===== src/rtl/acc_core_pkg.sv =====
// Shared opcodes, run-control states and instruction-register flags for the
// programmable accumulator core.
package acc_core_pkg;

  localparam logic [3:0] OP_ADD  = 4'h0;
  localparam logic [3:0] OP_SUB  = 4'h1;
  localparam logic [3:0] OP_SLL  = 4'h2;
  localparam logic [3:0] OP_BNZ  = 4'h3;
  localparam logic [3:0] OP_SRL  = 4'h4;
  localparam logic [3:0] OP_MUL  = 4'h5;
  localparam logic [3:0] OP_NAND = 4'h6;
  localparam logic [3:0] OP_XOR  = 4'h7;
  localparam logic [3:0] OP_ADDI = 4'h8;
  localparam logic [3:0] OP_LI   = 4'h9;
  localparam logic [3:0] OP_SLLI = 4'hA;
  localparam logic [3:0] OP_JMP  = 4'hB;
  localparam logic [3:0] OP_HALT = 4'hC;
  localparam logic [3:0] OP_CLR  = 4'hD;
  localparam logic [3:0] OP_LA   = 4'hE;
  localparam logic [3:0] OP_SA   = 4'hF;

  typedef enum logic [1:0] {
    ST_IDLE   = 2'd0,
    ST_RUN    = 2'd1,
    ST_STEP   = 2'd2,
    ST_HALTED = 2'd3
  } run_state_t;

  // An empty IR slot is the pipeline's NOP; flushing simply clears the flag.
  localparam logic IR_INVALID = 1'b0;
  localparam logic IR_VALID   = 1'b1;

  function automatic logic writes_acc(input logic [3:0] opcode);
    return !(opcode inside {OP_BNZ, OP_JMP, OP_HALT, OP_SA});
  endfunction

endpackage


===== src/rtl/acc_core_alu.sv =====
// Combinational execute stage: computes the next accumulator value and whether
// the executing opcode updates the accumulator at all.
module acc_core_alu
  import acc_core_pkg::*;
#(
  parameter int DW  = 8,
  parameter int OPW = 4
) (
  input  logic [3:0]     opcode,
  input  logic [DW-1:0]  acc,
  input  logic [DW-1:0]  mem,
  input  logic [OPW-1:0] op,
  output logic [DW-1:0]  alu_res,
  output logic           wr_acc
);

  logic [DW-1:0] imm;

  assign imm = DW'(signed'(op));

  always_comb begin
    alu_res = acc;
    wr_acc  = writes_acc(opcode);
    case (opcode)
      OP_ADD:  alu_res = acc + mem;
      OP_SUB:  alu_res = acc - mem;
      OP_SLL:  alu_res = acc << mem[2:0];
      OP_SRL:  alu_res = acc >> mem[2:0];
      OP_MUL:  alu_res = acc * mem;
      OP_NAND: alu_res = ~(acc & mem);
      OP_XOR:  alu_res = acc ^ mem;
      OP_ADDI: alu_res = acc + imm;
      OP_LI:   alu_res = imm;
      OP_SLLI: alu_res = acc << op[2:0];
      OP_CLR:  alu_res = '0;
      OP_LA:   alu_res = mem;
      default: alu_res = acc;
    endcase
  end

endmodule


===== src/rtl/acc_core_prog.sv =====
// Two-stage accumulator core with writable instruction memory, run-control FSM
// (idle/run/step/halted) and a combinational debug read port into data memory.
module acc_core_prog
  import acc_core_pkg::*;
#(
  parameter int DW     = 8,
  parameter int IMEM_D = 16,
  parameter int DMEM_D = 15,
  parameter int OPW    = 4,
  localparam int PCW   = $clog2(IMEM_D),
  localparam int DAW   = $clog2(DMEM_D),
  localparam int IW    = OPW + 4
) (
  input  logic           clk,
  input  logic           rst_n,
  input  logic           prog_we,
  input  logic [PCW-1:0] prog_addr,
  input  logic [IW-1:0]  prog_data,
  input  logic           start,
  input  logic           resume,
  input  logic           step,
  input  logic           halt_req,
  input  logic [DAW-1:0] dbg_addr,
  output logic [DW-1:0]  dbg_data,
  output logic [DW-1:0]  acc,
  output logic [PCW-1:0] pc,
  output logic [1:0]     state
);

  logic [IW-1:0]  imem [IMEM_D];
  logic [DW-1:0]  dmem [DMEM_D];

  run_state_t     state_q;
  logic [PCW-1:0] pc_q;
  logic [DW-1:0]  acc_q;
  logic [IW-1:0]  ir_q;
  logic           ir_valid_q;

  logic [3:0]     ir_opcode;
  logic [OPW-1:0] ir_op;
  logic [DAW-1:0] op_addr;
  logic           op_in_range;
  logic [DW-1:0]  mem_val;
  logic [DW-1:0]  alu_res;
  logic           wr_acc;
  logic           adv;
  logic           exec;
  logic           taken;
  logic           exec_halt;
  logic           exec_store;
  logic           prog_ok;

  assign ir_opcode   = ir_q[3:0];
  assign ir_op       = ir_q[IW-1:4];
  assign op_addr     = ir_op[DAW-1:0];
  assign op_in_range = 32'(ir_op) < DMEM_D;
  assign mem_val     = op_in_range ? dmem[op_addr] : '0;

  assign adv        = (state_q == ST_RUN) || (state_q == ST_STEP);
  assign exec       = adv && (ir_valid_q == IR_VALID);
  assign taken      = exec && ((ir_opcode == OP_JMP) ||
                               ((ir_opcode == OP_BNZ) && (acc_q != '0)));
  assign exec_halt  = exec && (ir_opcode == OP_HALT);
  assign exec_store = exec && (ir_opcode == OP_SA) && op_in_range;
  assign prog_ok    = (state_q == ST_IDLE) || (state_q == ST_HALTED);

  assign dbg_data = (32'(dbg_addr) < DMEM_D) ? dmem[dbg_addr] : '0;
  assign acc      = acc_q;
  assign pc       = pc_q;
  assign state    = state_q;

  acc_core_alu #(
    .DW  (DW),
    .OPW (OPW)
  ) u_alu (
    .opcode  (ir_opcode),
    .acc     (acc_q),
    .mem     (mem_val),
    .op      (ir_op),
    .alu_res (alu_res),
    .wr_acc  (wr_acc)
  );

  // Program memory survives reset so a loaded program can be rerun after rst_n.
  always_ff @(posedge clk) begin
    if (prog_we && prog_ok) begin
      imem[prog_addr] <= prog_data;
    end
  end

  always_ff @(posedge clk or negedge rst_n) begin
    if (!rst_n) begin
      for (int i = 0; i < DMEM_D; i++) begin
        dmem[i] <= '0;
      end
    end else if (exec_store) begin
      dmem[op_addr] <= acc_q;
    end
  end

  // HALT leaves pc at its own address+1 because the fetch behind it already happened.
  always_ff @(posedge clk or negedge rst_n) begin
    if (!rst_n) begin
      state_q    <= ST_IDLE;
      pc_q       <= '0;
      acc_q      <= '0;
      ir_q       <= '0;
      ir_valid_q <= IR_INVALID;
    end else begin
      case (state_q)
        ST_IDLE, ST_HALTED: begin
          if (start) begin
            state_q    <= ST_RUN;
            pc_q       <= '0;
            acc_q      <= '0;
            ir_valid_q <= IR_INVALID;
          end else if (resume && (state_q == ST_HALTED)) begin
            state_q <= ST_RUN;
          end else if (step) begin
            state_q <= ST_STEP;
          end
        end
        ST_RUN, ST_STEP: begin
          if (exec && wr_acc) begin
            acc_q <= alu_res;
          end
          if (taken) begin
            pc_q       <= ir_op[PCW-1:0];
            ir_valid_q <= IR_INVALID;
          end else if (exec_halt) begin
            ir_valid_q <= IR_INVALID;
          end else begin
            ir_q       <= imem[pc_q];
            ir_valid_q <= IR_VALID;
            pc_q       <= pc_q + PCW'(1);
          end
          if ((state_q == ST_RUN) && (exec_halt || halt_req)) begin
            state_q <= ST_HALTED;
          end else if ((state_q == ST_STEP) && (ir_valid_q == IR_VALID)) begin
            state_q <= ST_HALTED;
          end
        end
        default: state_q <= ST_IDLE;
      endcase
    end
  end

endmodule


===== config.mk =====
export PLATFORM = asap7
export DESIGN_NAME = acc_core_prog
export DESIGN_NICKNAME = d
export VERILOG_FILES = /design/src/rtl/acc_core_pkg.sv /design/src/rtl/acc_core_alu.sv /design/src/rtl/acc_core_prog.sv
export SDC_FILE = /design/constraint.sdc
export NUM_CORES = 1
export LEC_CHECK = 0
export BUFFER_PORTS_ARGS = -buffer_cell BUFx2_ASAP7_75t_R
export CORE_MARGIN = 1
export CORE_UTILIZATION = 38
export CORNER = BC
export CTS_CLUSTER_SIZE = 20
export DETAILED_ROUTE_END_ITERATION = 7
export GPL_ROUTABILITY_DRIVEN = 0
export GPL_TIMING_DRIVEN = 0
export PLACE_DENSITY = 0.54
export SKIP_CTS_REPAIR_TIMING = 1
export SLEW_MARGIN = 20
export SYNTH_ARGS = -nofsm -noshare
export SYNTH_HDL_FRONTEND = slang
export SYNTH_SLANG_ARGS = --single-unit

===== constraint.sdc =====
# times in ps, capacitances in fF
create_clock -name clk -period 844 [get_ports clk]
set_input_delay 168.8 -clock clk [delete_from_list [all_inputs] [get_ports clk]]
set_output_delay 168.8 -clock clk [all_outputs]
set_load 5 [all_outputs]

==> results.py <==
metrics = {
    "clock_network": {
        "cts.sinks": 271,
        "htreeDepth": 1,
        "cts.reportedPaths.clkPinSlew_ps": 13,
        "cts_made_buffers": 18,
        "cts_max_path_buffers": 3,
        "insertion_delay_ps": 70,
        "root_buffer": "BUFx8",
        "cts_tree": "built",
    },
    "worst_setup_path": {
        "worstSetupPathType": "reg -> reg",
        "critical_path_required_ps": 897,
        "critPathMaxFanout": 10,
        "worstPathArrival_ps": 781,
        "max_stage_delay_ps": 79,
        "critical-path-top-delay-family": "adder cells",
        "slowest_stage": "FAx1",
        "path_buf_inv": 4,
        "cp-start-kind": "flop",
        "crit_path_frequent_cell": "XNOR2x2",
        "critical_path.cell_chain": "BUFx6f, BUFx2, BUFx2, OA211x2, OA21x2, AO211x2, NAND2x1, FAx1, XNOR2x2, XNOR2x2, FAx1, INVx1, FAx1, FAx1, XNOR2x2, XNOR2x2, XNOR2x2, XNOR2x2, XNOR2x2, AND3x1, OR2x2, AO21x1, OA31x2",
        "end_kind": "flop",
    },
    "worst_hold_path": {
        "hold_path.class": "reg -> reg",
    },
    "timing": {
        "fin_worst_skew_ps": 7.208,
        "max_freq_mhz": 1375,
        "layout_min_cycle_time_ps": 727.3,
        "slew_headroom_pct": 65.14,
        "finalHoldViolCount": 0,
        "worstMarginPinSlew_ps": 111.5,
        "period_share_pct": 86.18,
        "fin_tns_setup_ps": 0,
        "drv_slew": 0,
        "rsz0062_at_grt": "no",
        "setup_viol": 0,
    },
    "routing": {
        "drcViolationCount": 0,
        "drt_pass1_iterations": 4,
        "viasPerCell": 8.373,
        "drt_iter0_markers": 492,
        "drt_wl_total_um": 8249,
        "vias": 20940,
        "wire_per_inst_um": 3.298,
        "ant_nets": 0,
    },
    "synth": {
        "synthTopCellsByCount": "272 x AO21x1, 263 x NAND2x1, 214 x OA21x2",
        "yosysWarnings": 1,
        "ys_types": 45,
        "synthArstFlopShare_pct": 52.77,
        "synth_top_area_share_pct": 21.04,
        "synth_area_leaders": "DFFASRHQNx1 21%, DFFHQNx1 14%, AO21x1 9.2%",
        "synth-seq-cells": 271,
        "synth_ff_type": "DFFASRHQNx1",
        "syn_avg_cell_area_um2": 0.1259,
        "synth_top_cell_by_area": "DFFASRHQNx1",
        "synth.cell_area_um2": 257.7,
        "synth_cells": 2047,
        "yosysSeqAreaShare_pct": 35.53,
        "yosysMostFrequentCell": "AO21x1",
    },
    "die": {
        "io_pins": 45,
        "rows": 96,
        "start_util_pct": 38.27,
        "die_h_um": 28.04,
        "core_area_um2": 673.2,
        "fp.dieW_um": 28.04,
        "fp.dieArea_um2": 786.2,
    },
    "pwr": {
        "vdd_drop_max_v": 0.002741,
        "p_leak_nw": 168.4,
        "power_density_mw_per_mm2": 11370,
    },
    "cells_and_area": {
        "drive_gt1_share_pct": 34.47,
        "antennaDiodeCount": 0,
        "syn_to_final_growth_pct": 9.269,
        "fin_area_um2": 281.5,
        "nets": 2293,
    },
    "place": {
        "portBuffers": 42,
        "dpl.hpwl_um": 5970,
        "placedInstanceArea_um2": 274.6,
    },
    "global_route": {
        "grt_util_all_layers_pct": 12.21,
        "grt_pass1_wl_um": 11650,
        "grt_max_degree": 56,
        "gr-total-overflow": 0,
        "grt_pass1_vias": 17720,
    },
    "flow_run": {
        "drv_cap": 0,
    },
    "outcome": {
        "status": "completed",
    },
}
==> layout make-up <==
type,instances,area [µm²]
Multi-Input combinational cell,1462,147.2
Inverter,154,6.751
Clock buffer,24,6.138
Buffer,159,12.10
Tie cell,143,6.255
Clock inverter,3,0.7727
Fill cell,3478,391.7
Sequential cell,271,91.53
Tap cell,241,7.028
Timing Repair Buffer,44,3.732
==> worst reg2reg max path, delay by kind of cell, from the launching register on <==
family	cells	stage delay, ps
AO/OA/AOI/OAI	5	118
XOR/XNOR	7	181
adder cells (fa/ha/maj)	4	190
buffers and inverters	4	108
flip-flops	1	48
AND/OR/NAND/NOR	3	68
==> metrics by stage <==
step	util, %	hold slack [ps]	power (mW)	instances	setup WS, ps
6_report	41.82	44.41	3.201	2501	116.7
5_1_grt	41.82	44.86	3.287	2501	101.8
4_1_cts	41.82	44.48	3.185	2501	129.4
3_5_place_dp	40.79	43.83	2.794	2474	132.4
3_3_place_gp	40.69	44.12	2.791	2472	134.2
2_1_floorplan	-	41.68	2.503	2189	207.8
==> worst paths after layout <==
kind,startpoint,end,slack [ps],cells after the start
max,ir_q[5],acc[7],117,23
max in group asynchronous,rst_n,ir_q[3],627,3
min,imem[12][3],imem[12][3],44,2
min reg2reg,imem[12][3],imem[12][3],44,2
min in group asynchronous,rst_n,dmem[119],105,1
max reg2reg,ir_q[5],acc[7],117,23
==> power breakdown <==
| group | switching, mW | total [mW] | internal (mW) | leakage, nW |
|---|---|---|---|---|
| Sequential | 0.156 | 0.918 | 0.762 | 33.8 |
| Clock | 0.187 | 0.393 | 0.206 | 6.40 |
| Combinational | 0.979 | 1.89 | 0.910 | 128 |
| Total | 1.32 | 3.20 | 1.88 | 168 |
==> sequential cells by signal, summed over array words and instances (netlist names) <==
name        count
ir_valid_q      1
acc             8
pc              4
ir_q            8
state           2
dmem          120
imem          128
==> routing by layer <==
| layer | global-route usage (%) | wire, µm | vias up |
|---|---|---|---|
| M1 | - | - | 7300 |
| M2 | 28.65 | 3079 | 12030 |
| M3 | 26.52 | 4217 | 1486 |
| M4 | 2.125 | 781 | 126 |
| M5 | 1.700 | 165 | 4 |
| M6 | 0 | 4 | 0 |
| M7 | 0 | 0 | - |
==> layout by cell type (no fill, tap or decap), drive strengths merged, types with 9 or more instances in the layout <==
| master | n |
|---|---|
| DFFHQN | 128 |
| AO32 | 13 |
| AO221 | 16 |
| OAI21 | 38 |
| AO21 | 272 |
| OR4 | 9 |
| XNOR2 | 23 |
| NOR2 | 89 |
| AND2 | 116 |
| FA | 17 |
| AND4 | 17 |
| OA211 | 146 |
| OR2 | 14 |
| AND3 | 63 |
| DFFASRHQN | 143 |
| OA21 | 214 |
| BUF | 227 |
| NAND2 | 264 |
| TIEHI | 143 |
| OAI22 | 13 |
| AOI21 | 12 |
| OR3 | 69 |
| INV | 155 |
==> logic make-up after synthesis <==
kind of cell    count (synthesis)  synth area share, %
compound gates                751                30.70
simple gates                  658                22.91
buf+inv                       313                7.317
flops                         271                35.53
xor+xnor                       31                1.930
fa+ha+maj                      22                1.601
other cells                     1              0.01698
No activity file was read; power rests on OpenSTA's default activity.
